[src/rtl/set_bit_iterator.sv]
// Sequential set-bit index iterator: accepts a bit vector over valid/ready and
// emits the index of every set bit, one per beat, LSB-first or MSB-first.
module set_bit_iterator #(
    parameter int unsigned WIDTH = 32,
    parameter int unsigned IDXW  = $clog2(WIDTH)
) (
    input  logic              clk,
    input  logic              rst_n,
    input  logic              in_valid,
    output logic              in_ready,
    input  logic [WIDTH-1:0]  in_data,
    input  logic              in_msb_first,
    output logic              out_valid,
    input  logic              out_ready,
    output logic [IDXW-1:0]   out_index,
    output logic [IDXW:0]     out_seq,
    output logic              out_last,
    output logic              out_none
);

    typedef enum logic {IDLE, ITER} state_t;

    localparam logic [IDXW:0] SEQ_ONE = 1;

    state_t             state;
    logic [WIDTH-1:0]   rem;
    logic               dir;
    logic               none;
    logic [WIDTH-1:0]   lowest;
    logic [IDXW-1:0]    lo_index;
    logic [IDXW-1:0]    hi_index;

    assign in_ready  = (state == IDLE);
    assign out_valid = (state == ITER);
    assign out_none  = none;

    assign lowest = rem & (~rem + WIDTH'(1));

    // lowest is one-hot (or zero), so OR-ing indices encodes it; for the
    // highest bit the ascending scan lets the last hit win.
    always_comb begin
        lo_index = '0;
        hi_index = '0;
        for (int unsigned i = 0; i < WIDTH; i++) begin
            if (lowest[i]) lo_index = lo_index | IDXW'(i);
            if (rem[i])    hi_index = IDXW'(i);
        end
    end

    always_comb begin
        out_index = '0;
        if (!none) out_index = dir ? hi_index : lo_index;
    end

    assign out_last = ((rem & (rem - WIDTH'(1))) == '0);

    always_ff @(posedge clk or negedge rst_n) begin
        if (!rst_n) begin
            state   <= IDLE;
            rem     <= '0;
            dir     <= 1'b0;
            out_seq <= '0;
            none    <= 1'b0;
        end else begin
            case (state)
                IDLE: begin
                    if (in_valid) begin
                        rem     <= in_data;
                        dir     <= in_msb_first;
                        out_seq <= '0;
                        none    <= (in_data == '0);
                        state   <= ITER;
                    end
                end
                ITER: begin
                    if (out_ready) begin
                        rem     <= rem & ~(WIDTH'(1) << out_index);
                        out_seq <= out_seq + SEQ_ONE;
                        if (out_last) begin
                            state <= IDLE;
                            none  <= 1'b0;
                        end
                    end
                end
                default: state <= IDLE;
            endcase
        end
    end

endmodule

[config.mk]
export PLATFORM = ihp-sg13g2
export DESIGN_NAME = set_bit_iterator
export DESIGN_NICKNAME = d
export VERILOG_FILES = /design/src/rtl/set_bit_iterator.sv
export SDC_FILE = /design/constraint.sdc
export NUM_CORES = 1
export LEC_CHECK = 0
export BUFFER_PORTS_ARGS = -buffer_cell sg13g2_buf_2
export CAP_MARGIN = 20
export CORE_UTILIZATION = 65
export CTS_BUF_LIST = sg13g2_buf_2
export CTS_CLUSTER_SIZE = 7
export DETAILED_ROUTE_END_ITERATION = 10
export PLACE_DENSITY = 0.95
export SLEW_MARGIN = 5
export SYNTH_ARGS = -nofsm -noshare
export SYNTH_HDL_FRONTEND = slang
export SYNTH_SLANG_ARGS = --single-unit
[constraint.sdc]
create_clock -name clk -period 3.65 [get_ports clk]
set_input_delay 0.365 -clock clk [delete_from_list [all_inputs] [get_ports clk]]
set_output_delay 0.365 -clock clk [all_outputs]
set_load 0.1 [all_outputs]
Word level (Yosys, flattened, before mapping)
Cells that the tools add are included.
{ "word_totals": {"regBits": 41, "in_bits": 37, "output_inout_bits": 15, "elab_cells": 101} }
{ "op_classes": {"add_sub_neg": 3, "n_eq_ne": 3, "shift": 1, "muxes": 78, "bitwise_logic": 6, "n_reduce_logical": 5} }
{ "op_table": {"columns": ["operator", "count"], "rows": [
  ["5-bit two-way mux", 34],
  ["32-bit bitwise AND", 3],
  ["32-bit logical NOT", 2],
  ["32-bit two-way mux", 2],
  ["4-bit two-way mux", 16],
  ["32-bit inverter", 2],
  ["32-bit one-hot mux with 2 select lines", 1],
  ["32-bit by 1-bit adder with 32-bit output (second input constant)", 1],
  ["1-bit by 5-bit left shift with 32-bit output (first input constant)", 1],
  ["32-bit by 1-bit subtractor with 32-bit output (second input constant)", 1],
  ["3-bit two-way mux", 8],
  ["6-bit two-way mux", 2],
  ["6-bit one-hot mux with 2 select lines", 1],
  ["1-bit two-way mux", 8],
  ["2-bit two-way mux", 4],
  ["6-bit by 1-bit adder with 6-bit output (second input constant)", 1],
  ["2-bit != test (second input constant)", 3],
  ["1-bit one-hot mux with 2 select lines", 2],
  ["2-bit AND reduction", 2],
  ["3-bit AND reduction", 1],
  ["1-bit inverter", 1]
]} }

Logic depth before layout (Yosys ltp)
Gate-level depths: netlist of the first run.
{ "depth": {"depth_word": 41, "depth_mapped": 13, "depth_no_buf": 9} }

Worst setup path before layout of the first run
OpenSTA, ideal clock, no wires.
{ "synth_path": {"path_kind": "flip-flop to flip-flop", "from": "register rem[4]", "to": "register rem[11]", "setup_time_ps": 126, "t_arrival_ps": 2708, "required_time_ps": 3524, "slack_ps": 816, "path_stages_with_launch": 12, "n_path_buf": 3, "synth_period_minus_slack_ps": 2834, "cell_sequence": "dfrbpq_1 > buf_8 > or4_1 > buf_4 > nor4_2 > buf_8 > nand4_1 > and4_1 > a221oi_1 > nand3b_1 > o21ai_1 > o21ai_1"} }
{ "synth_rtl": {"columns": ["element", "line_no", "text"], "rows": [
  ["start, declared", "26", "logic [WIDTH-1:0] rem;"],
  ["start signal, assigned", "68", "rem <= in_data;"],
  ["start signal, assigned", "77", "rem <= rem & ~(WIDTH'(1) << out_index);"],
  ["32-bit inverter", "37", "assign lowest = rem & (~rem + WIDTH'(1));"],
  ["32-bit by 1-bit adder with 32-bit output", "37", null],
  ["32-bit bitwise AND", "37", null],
  ["3-bit two-way mux (2 in series)", "45", "if (lowest[i]) lo_index = lo_index | IDXW'(i);"],
  ["4-bit two-way mux (8 in series)", "45", null],
  ["5-bit two-way mux (16 in series)", "45", null],
  ["5-bit two-way mux * (2 in series)", "52", "if (!none) out_index = dir ? hi_index : lo_index;"],
  ["net out_index[1]", "15", "output logic [IDXW-1:0] out_index,"],
  ["1-bit by 5-bit left shift with 32-bit output *", "77", null],
  ["32-bit inverter *", "77", null],
  ["32-bit bitwise AND *", "77", null],
  ["32-bit two-way mux *", "76", "if (out_ready) begin"],
  ["32-bit one-hot mux with 2 select lines *", "65", "case (state)"]
]} }
Mark *: on every way through the listed nets, which the timed path passes. The rest lies on a longest branch. The select of a mux whose other input is x is not followed.
A chain may end at the register's enable or synchronous reset.

Worst setup path after layout of the first run
{ "layout_path": {"from": "register rem[5]", "to": "output out_last"} }
{ "layout_between": {"elab_chain_len": 3} }
{ "layout_rtl": {"columns": ["element", "line_no", "text"], "rows": [
  ["32-bit by 1-bit subtractor with 32-bit output", "55", "assign out_last = ((rem & (rem - WIDTH'(1))) == '0);"],
  ["32-bit bitwise AND *", "55", null],
  ["32-bit logical NOT *", "55", null],
  ["end, declared", "17", "output logic out_last,"]
]} }
Every way passes the cells marked *; elsewhere a longest branch is shown, timed or not.

==> results.md, run 1 <==
- After clock tree synthesis, the repair step resized 0 gates.
- The final count of hold timing violations was 0.
- The post-synthesis cell type with the largest combined area is dfrbpq_1.
- The initial antenna violation count came to 0.
- After clock tree synthesis, the clock-pin slew on the worst setup and hold paths is 0.08 ns.
- A synthesized cell averages about 13 sq um.
- Data on the critical path arrives at its endpoint at ~2.3 ns.
- The commonest cells after synthesis are 64 x o21ai_1, 61 x nor2_1, 41 x dfrbpq_1, 41 x nand2_1, 38 x buf_1.
- The number of violations reported at the end of detailed-routing iteration 0 is roughly 600.
- Buffers inserted during clock tree synthesis total 9.
- The total setup violations reported at the end of the flow is 0.
- The area share of the largest cell type after synthesis is 31.18%.
- The final weighted congestion in routability-driven placement is 0.5551.
- STA classifies the critical path startpoint as a register.
- No sink is reached through more buffers than the 2 on the longest clock path.
- Global routing consumed, over all layers together, between 10% and 20% of the routing resources.
- The routed wire length is 15780 um.
- The final-report max-slew violation count is 0.
- The slowest cell on the critical path is or4_1.
- The placed wire-length estimate is about 13000 um.
- The biggest cell delay along the critical path is 0.33 ns.
- The worst setup path is of the reg2out kind.
- Entering global routing, the biggest net connects 9 pins.
- The combined area of all synthesized cells is roughly 6400 sq um.
- The tree is rooted in a buf_2.
- Along the worst path, the maximum fanout reaches 8.
- The critical path endpoint category is a primary output.
- Summing all flip-flop and latch instances after layout gives 2009 sq um.
- The floorplan core area is slightly above 9000 sq um.
- Headroom to the max-slew limit came out at approximately 78%.
- CTS built an H-tree with a depth of 3.
- The fraction of final layout cells with drive strength greater than 1 is between 10% and 20%.
- The clock arrives with around 0.015 ns of skew.
- Static timing analysis puts the maximum clock frequency at 0.3752 GHz.
- In this run the critical register-to-register path is launched from rem[5].
- The flow ran to the end, and the final reports show no timing, DRC or antenna violations.
- The clock sink total is between 40 and 50.
- Across all layers, the routed design uses 4167 vias.
- Data on the critical path is required at its endpoint by approximately 3.3 ns.
- The wire length per cell is ~28 um.
- The total inserted antenna cells is 0.
- The worst hold path was traced through 3 stages.
- The count of warnings emitted by yosys is 1.
- The share of synthesized area occupied by flip-flops and latches is about 31%.
- The post-route fraction of the period consumed by the critical path is 73.02%.
- During I/O placement, the number of pins put on the boundary was 52.
- The path class of the tightest hold or removal check is in2reg.
- Synthesis produced a netlist with a net count of 541.
- Once the floorplan was initialized, standard cells occupied just under 70% of the core.
- The number of buffers added on ports is 51.
- Once detail routing completed, the nets flagged for antenna violations numbered 0.
- For the pin with the worst max-slew slack, the measured transition is between 0.5 and 0.6 ns.
- Setup repair after global routing left no endpoint under its margin.
- Global routing finished with a remaining overflow of 0.
- The number of max-fanout violations in the final report is 0.
- Traced cell by cell, the critical path runs through or4_1, nor4_2, nand4_1, a221oi_1, nand4_1, nor4_2, buf_2.
- The clock tree from TritonCTS is done.
- Yosys attributes the largest share of cell area to dfrbpq_1 31%, o21ai_1 9.0%, nor2_1 6.9%.
- The die area is about 18000 sq um.
- Measured along the x axis, the die boundary spans about 130 um.
- The leakage power of the design is a little under 0.2 uW.
- The number of standard cells after synthesis is just over 500.
- The clock period minus final worst setup slack is between 2 and 3 ns.
- The register-to-register setup slack is 1.34 ns.
- The startpoint of the lowest-slack hold path is in_data[19].
- The site row count is 25.
- The most numerous cell in the Yosys netlist is o21ai_1.
- The startpoint of the most critical setup path is rem[5].
- The power density over the cells is 170.5 nW/um^2.
- The number of setup buffers added after CTS is 0.
- The count of cells along the worst register-to-register path is 9.
- Summing all multi-input logic gate instances after layout gives 3765 sq um.
- In the routed design, unresolved DRC markers number 0.
- Setup total negative slack on the finished layout was measured at 0 ns.
- Across the VDD grid, the largest voltage drop is ~5.6 mV.
- The number of well-tap cells placed is 0.
- The number of max-cap violations is 0.
- After filler insertion, the fill cell instance count of the layout stands at 447.
- The total instance count after detailed placement is 540.
- The routed via count divided by cell count is 7.495.
- The via count of the first global-routing pass is a little under 4000.
- The number of hold buffers added after CTS was 0.
- The area growth from synthesis to layout is 4.787%.
- The commonest register cell after synthesis is dfrbpq_1.
- The number of different library cells used by synthesis comes to 32.
- The die is around 130 um tall.
- The wire length of the first global-routing pass is 25180 um.
- The net count of the finished layout is 588.
- The first-pass detailed-route iteration total is 5.
- Counting flops and latches in the post-synthesis netlist gives 41.
- The post-layout instance count excluding filler cells is 556.
- The insertion delay of the later-clocked pin in the worst-skew pair is about 0.26 ns.
-- layer usage --
layer   up-vias  track usage [%]  share of wire (%)  routed length, um
Metal5        -                0              0.019                  3
Metal4        2           0.9346                 11               1661
Metal3      299            18.36                 43               6853
Metal2     1938            31.39                 46               7264
Metal1     1928                -                  -                  -
-- power by group --
| group | internal (uW) | switching [uW] |
|---|---|---|
| registers | 638 | 44.5 |
| clock network | 54.6 | 105 |
| logic | 83.6 | 225 |
| total | 776 | 375 |
-- registers in the layout, indices dropped and copies added, names as in the netlist --
signal / count
dir: 1
out_none: 1
rem: 32
out_valid: 1
out_seq: 6
-- layout make-up --
| cell class | count | area share (%) |
|---|---|---|
| Inverter | 19 | 1.559 |
| Clock inverter | 7 | 0.5644 |
| Timing Repair Buffer | 91 | 11.15 |
| Multi-Input combinational cell | 389 | 55.76 |
| Clock buffer | 9 | 1.209 |
| Sequential cell | 41 | 29.75 |
-- path summary, 6_finish.rpt --
kind                                    to
worst min register to register  out_seq[4]
min in group asynchronous       out_seq[1]
worst max register to register     rem[22]
worst max-delay path              out_last
max in group asynchronous          rem[12]
worst min-delay path               rem[19]
-- critical path, delay by kind of cell, from the launching register on --
kind | cells | cell delay [ns]
flops | 1 | 0.25
buf+inv | 1 | 0.29
compound gates | 1 | 0.21
simple gates | 5 | 1.30
-- cells by family after synthesis --
group                  count (synthesis)  synth area share (%)
AND/OR/NAND/NOR                      239                 34.19
XOR/XNOR                               2                0.4506
buffers and inverters                 74                 10.39
AO/OA/AOI/OAI                        146                 23.22
multiplexers                           2                0.5633
flip-flops                            41                 31.18
-- placed cells by master (no fill, tap or decap), types with 4 or more instances in the layout --
master / instances
a22oi_1: 23
a21oi_1: 31
nand3_1: 11
or3_1: 6
buf_2: 60
nor2b_1: 10
nand3b_1: 4
a21o_1: 12
o21ai_1: 64
or4_1: 9
nor2_1: 61
nand4_1: 9
nand2b_1: 14
and2_1: 15
nor4_1: 22
a221oi_1: 15
dfrbpq_1: 41
or2_1: 6
and3_1: 4
buf_1: 40
nor4_2: 4
inv_1: 25
nor3_1: 20
nand2_1: 41
-- stage by stage --
step	hold slack, ns	utilization (%)	area (sq um)	worst slack (ns)	power [uW]
2_1_floorplan	0.2959	-	6443	0.8164	922.5
3_3_place_gp	0.3006	70.97	6632	1.451	981.7
3_5_place_dp	0.3124	70.97	6632	1.357	992.6
4_1_cts	0.2617	72.25	6751	1.055	1143
5_1_grt	0.2465	72.25	6751	0.8156	1192
6_report	0.2684	72.25	6751	0.9849	1151
(Power assumes the default switching activity.)
==> inputs of run 2 (changes only) <==
Settings changed: ABC_AREA from default to 1, CORE_UTILIZATION 65 to 61, PLACE_DENSITY 0.95 to 0.9.
Clock period 3.65 ns to 2.65 ns, I/O delays scaled along.
==> run 2 against run 1 <==
  * The flow now finishes with violations (setup timing)
  * Sequential power is 65% higher
  * Clock power is 50% higher
  * Utilization is 5.4 points higher
  * Non-clock buffer count is 87 higher
  * Largest power group unchanged
==> results.md, run 2 <==
- The run finished, with violations left.
- The checks that failed: setup timing.
- The maximum number of pins on one net before global-route repair is 9 (unchanged).
- The fraction of final layout cells with drive strength greater than 1 is 21.64% (+9.6 points).
- The clock sink total is 41 (unchanged).
- The count of warnings emitted by yosys is 1 (unchanged).
- The slowest stage of the critical path is the dfrbpq_2 cell.
- Setup repair after global routing could not meet its margin everywhere.
- The first-pass detailed-route iteration total is 5 (unchanged).
- The commonest register cell after synthesis is dfrbpq_1.
- The number of buffers created by CTS came to 9 (unchanged).
- The count of antenna-violating nets left after detailed routing is 0 (unchanged).
- The headroom to the max-slew limit came to 88.55% (+11 points).
- The setup slack after placement is -0.006847 ns (-1.364 ns).
- The number of well-tap cells placed came to 0 (unchanged).
- The worst path arrival time was 2.97 ns (+0.67 ns).
- The via count of the first global-routing pass is 4126 (+5.0%).
- The die area is 19320 sq um (+6.7%).
- The share of synthesized area occupied by flip-flops and latches is 30.45% (-0.72 points).
- The total of flip-flops plus latches after synthesis is 41 (unchanged).
- The power density over the cells is 268.3 nW/um^2 (+57%).
- Ranked by total cell area, the synthesized netlist is headed by dfrbpq_1 30%, nand2_1 12%, a21oi_1 8.9%.
- The number of max-fanout violations in the final report was 0 (unchanged).
- The wire length of the first global-routing pass was 25900 um (+2.9%).
- The number of standard cells after synthesis is 573 (+14%).
- nand2_1 is the most common cell in the netlist.
- The floorplan core area came to 10580 sq um (+13%).
- In the layout the commonest cells are 113 x buf_1, 107 x nand2_1, 65 x nor2_1.
- The insertion delay of the later-clocked pin in the worst-skew pair is 0.28 ns (+0.02 ns).
- The total setup violations reported at the end of the flow is 37 (+37).
- The area share of the largest cell type after synthesis is 30.45% (-0.72 points).
- The average instance area after synthesis is 11.51 sq um (-10%).
- The power dissipated by switching net loads came to 847.5 uW (+130%).
- The register clock-pin slew on the reported worst setup and hold paths is 0.10 ns (+0.02 ns).
- The combinational share of power was 38.0% (+11 points).
- By count the netlist is led by 111 x nand2_1, 72 x nor2_1, 65 x a21oi_1, 61 x inv_1, 41 x dfrbpq_1.
- In the final layout, the registers with the most flip-flops are rem: 32 flops, out_seq: 6 flops.
- The combined area of all synthesized cells is 6595 sq um (+2.4%).
- The area overhead of the layout relative to synthesis is 24.57%.
- The count of unique library cells instantiated by Yosys is 32 (unchanged).
- The largest vdd supply drop is 4.835 mV (-14%).
- The cell family contributing the most delay on the critical path is simple AND/OR/NAND/NOR gates.
- The filler cell count in the final layout is 371 (-17%).
- The worst path setup slack after routing is -0.1779 ns (-1.163 ns).
- The number of max-cap violations came to 0 (unchanged).
- The site row count was 27 (+8.0%).
- In this design, the critical path's most frequently occurring cell is nor2_2.
- The tightest min-delay check is of the in2reg type.
- The final weighted congestion in routability-driven placement came to 0.5363 (-3.4%).
- The biggest cell delay along the critical path was 0.23 ns (-0.10 ns).
- The number of buffers added on ports is 51 (unchanged).
- The starting density of the core came to 62.33% (-6.6 points).
- The placed wire-length estimate is 13140 um (+3.1%).
- The routed via count divided by cell count is 7.281 (-2.9%).
- The count of pins on the block boundary is 52 (unchanged).
- The total inserted antenna cells is 0 (unchanged).
- The height of the die is 139.0 um (+3.3%).
- The routed via count is 5417 (+30%).
- The routed wire length is 22460 um (+42%).
- The clock skew after layout is 0.03059 ns (+0.01570 ns).
- The clock tree from TritonCTS is done.
- The highest attainable clock frequency is 0.3536 GHz.
- The synthesized net count came to 610 (+13%).
- The final worst hold slack came to 0.1642 ns (-0.1043 ns).
- The worst-case clock buffer depth is 2 (unchanged).
- The total grt overflow was 0 (unchanged).
- The initial antenna violation count is 0 (unchanged).
- The smallest clock period supported by the final layout is computed as approximately 2.8 ns.
- The number of buffer and inverter instances along the worst setup path came to 9 (+8).
- The leakage power of the design is 0.2267 uW (+16%).
- The wire length per cell came to 30.19 um (+6.4%).
- The critical path endpoint category is a register.
- The measured slew at the worst slew-check pin is 0.2871 ns (-0.2727 ns).
- The wire length the detailed router placed on Metal2 is 8712 um (+20%).
- The total length of routed Metal4 wires is 5155 um (+210%).
- The overall track demand over capacity in global routing is 11.60% (-0.66 points).
- After layout, the worst path uses 106.7% of the clock period.
- The die boundary width is 139.0 um (+3.3%).
- The final net count is 776 (+32%).
- The most common cell after layout, fill and taps aside is buf_1.
- The Metal3 wire length is 8262 um (+21%).
- The cell internal power dissipation is 1356 uW (+75%).
- The cell sitting at the root of the clock tree is a buf_2.
- The worst setup path is launched from a register.
- The number of violations reported at the end of detailed-routing iteration 0 is 968 (+61%).
- The register name with the most flops is rem.
- The data required time of the critical path is 2.79 ns (-0.49 ns).
- The final routed DRC violation total is 0 (unchanged).
- The maximum fanout encountered on the critical timing path is 4 (-4).
- The critical path is of the reg2reg type.
- The final count of hold timing violations is 0 (unchanged).
- The switching part of the total is 38.45% (+5.9 points).
- The number of flip-flops in the largest register is 32 (unchanged).
- The post-synthesis cell type with the largest combined area is dfrbpq_1.
- The final-report max-slew violation count is 0 (unchanged).
- The depth of the CTS H-tree is 3 (unchanged).
- The part of the total power dissipated in sequential elements is 51.1% (-8.2 points).
- The total negative setup slack is -4.354 ns (-4.354 ns).
- The portion of total power attributed to the clock network is 10.9% (-3.0 points).
## run 2: cells by family after synthesis
family          share of synthesized area [%]
flops                                   30.45
compound gates                          16.37
buf+inv                                 11.39
simple gates                            41.51
mux                                    0.2751
## run 2: final timing paths
| check | start | to | slack, ns | cells past startpoint |
|---|---|---|---|---|
| max reg2reg | rem[3] | rem[5] | -0.18 | 29 |
| max | rem[3] | rem[5] | -0.18 | 29 |
| min reg2reg | out_seq[5] | out_seq[5] | 0.31 | 1 |
| max in group asynchronous | rst_n | rem[7] | 1.78 | 3 |
| min | in_valid | out_seq[1] | 0.16 | 2 |
| min in group asynchronous | rst_n | out_seq[1] | 0.24 | 1 |
## run 2: worst reg2reg max path, delay by kind of cell, from the launching register on
kind | cells | stage delay [ns]
buf+inv | 9 | 0.54
simple gates | 18 | 1.79
flops | 1 | 0.23
compound gates | 2 | 0.15
## run 2: layer usage
layer	GRT usage [%]	part of all wire (%)	up-vias
Metal5	0	1.5	-
Metal4	0.5548	23	55
Metal3	16.85	37	731
Metal2	30.80	39	2399
Metal1	-	-	2232
## run 2: per-stage QoR
step	cells	power, uW	utilization (%)	instance area (sq um)
after CTS	661	2000	69.44	7348
after detailed placement	636	1764	66.50	7036
after floorplan	573	1581	-	6633
after global placement	636	1744	66.50	7036
final	744	2204	77.64	8216
after global routing	744	2282	77.64	8216
## run 2: power groups by stage
| stage | combinational, uW | sequential [uW] | clock (uW) |
|---|---|---|---|
| 2_1_floorplan | 373 | 1210 | 0 |
| 3_3_place_gp | 621 | 1120 | 0 |
| 3_5_place_dp | 634 | 1130 | 0 |
| 4_1_cts | 658 | 1120 | 224 |
| 5_1_grt | 884 | 1140 | 259 |
| 6_report | 837 | 1130 | 240 |
## run 2: area by class of cell
cell class              count  area [sq um]  share of cell area (%)
clock buffers               9         81.65                  0.9938
clock inverters             7         38.10                  0.4638
inverters                  73         448.2                   5.455
multi-input cells         436          3954                   48.12
flip-flops and latches     41          2023                   24.62
repair buffers            178          1671                   20.34
## run 2: repair_timing
action	4_1_cts	5_1_grt
endpoints found under the setup margin	10	39
hold buffers	0	0
setup buffers	9	84
resized for setup	16	38
pin swaps	3	22
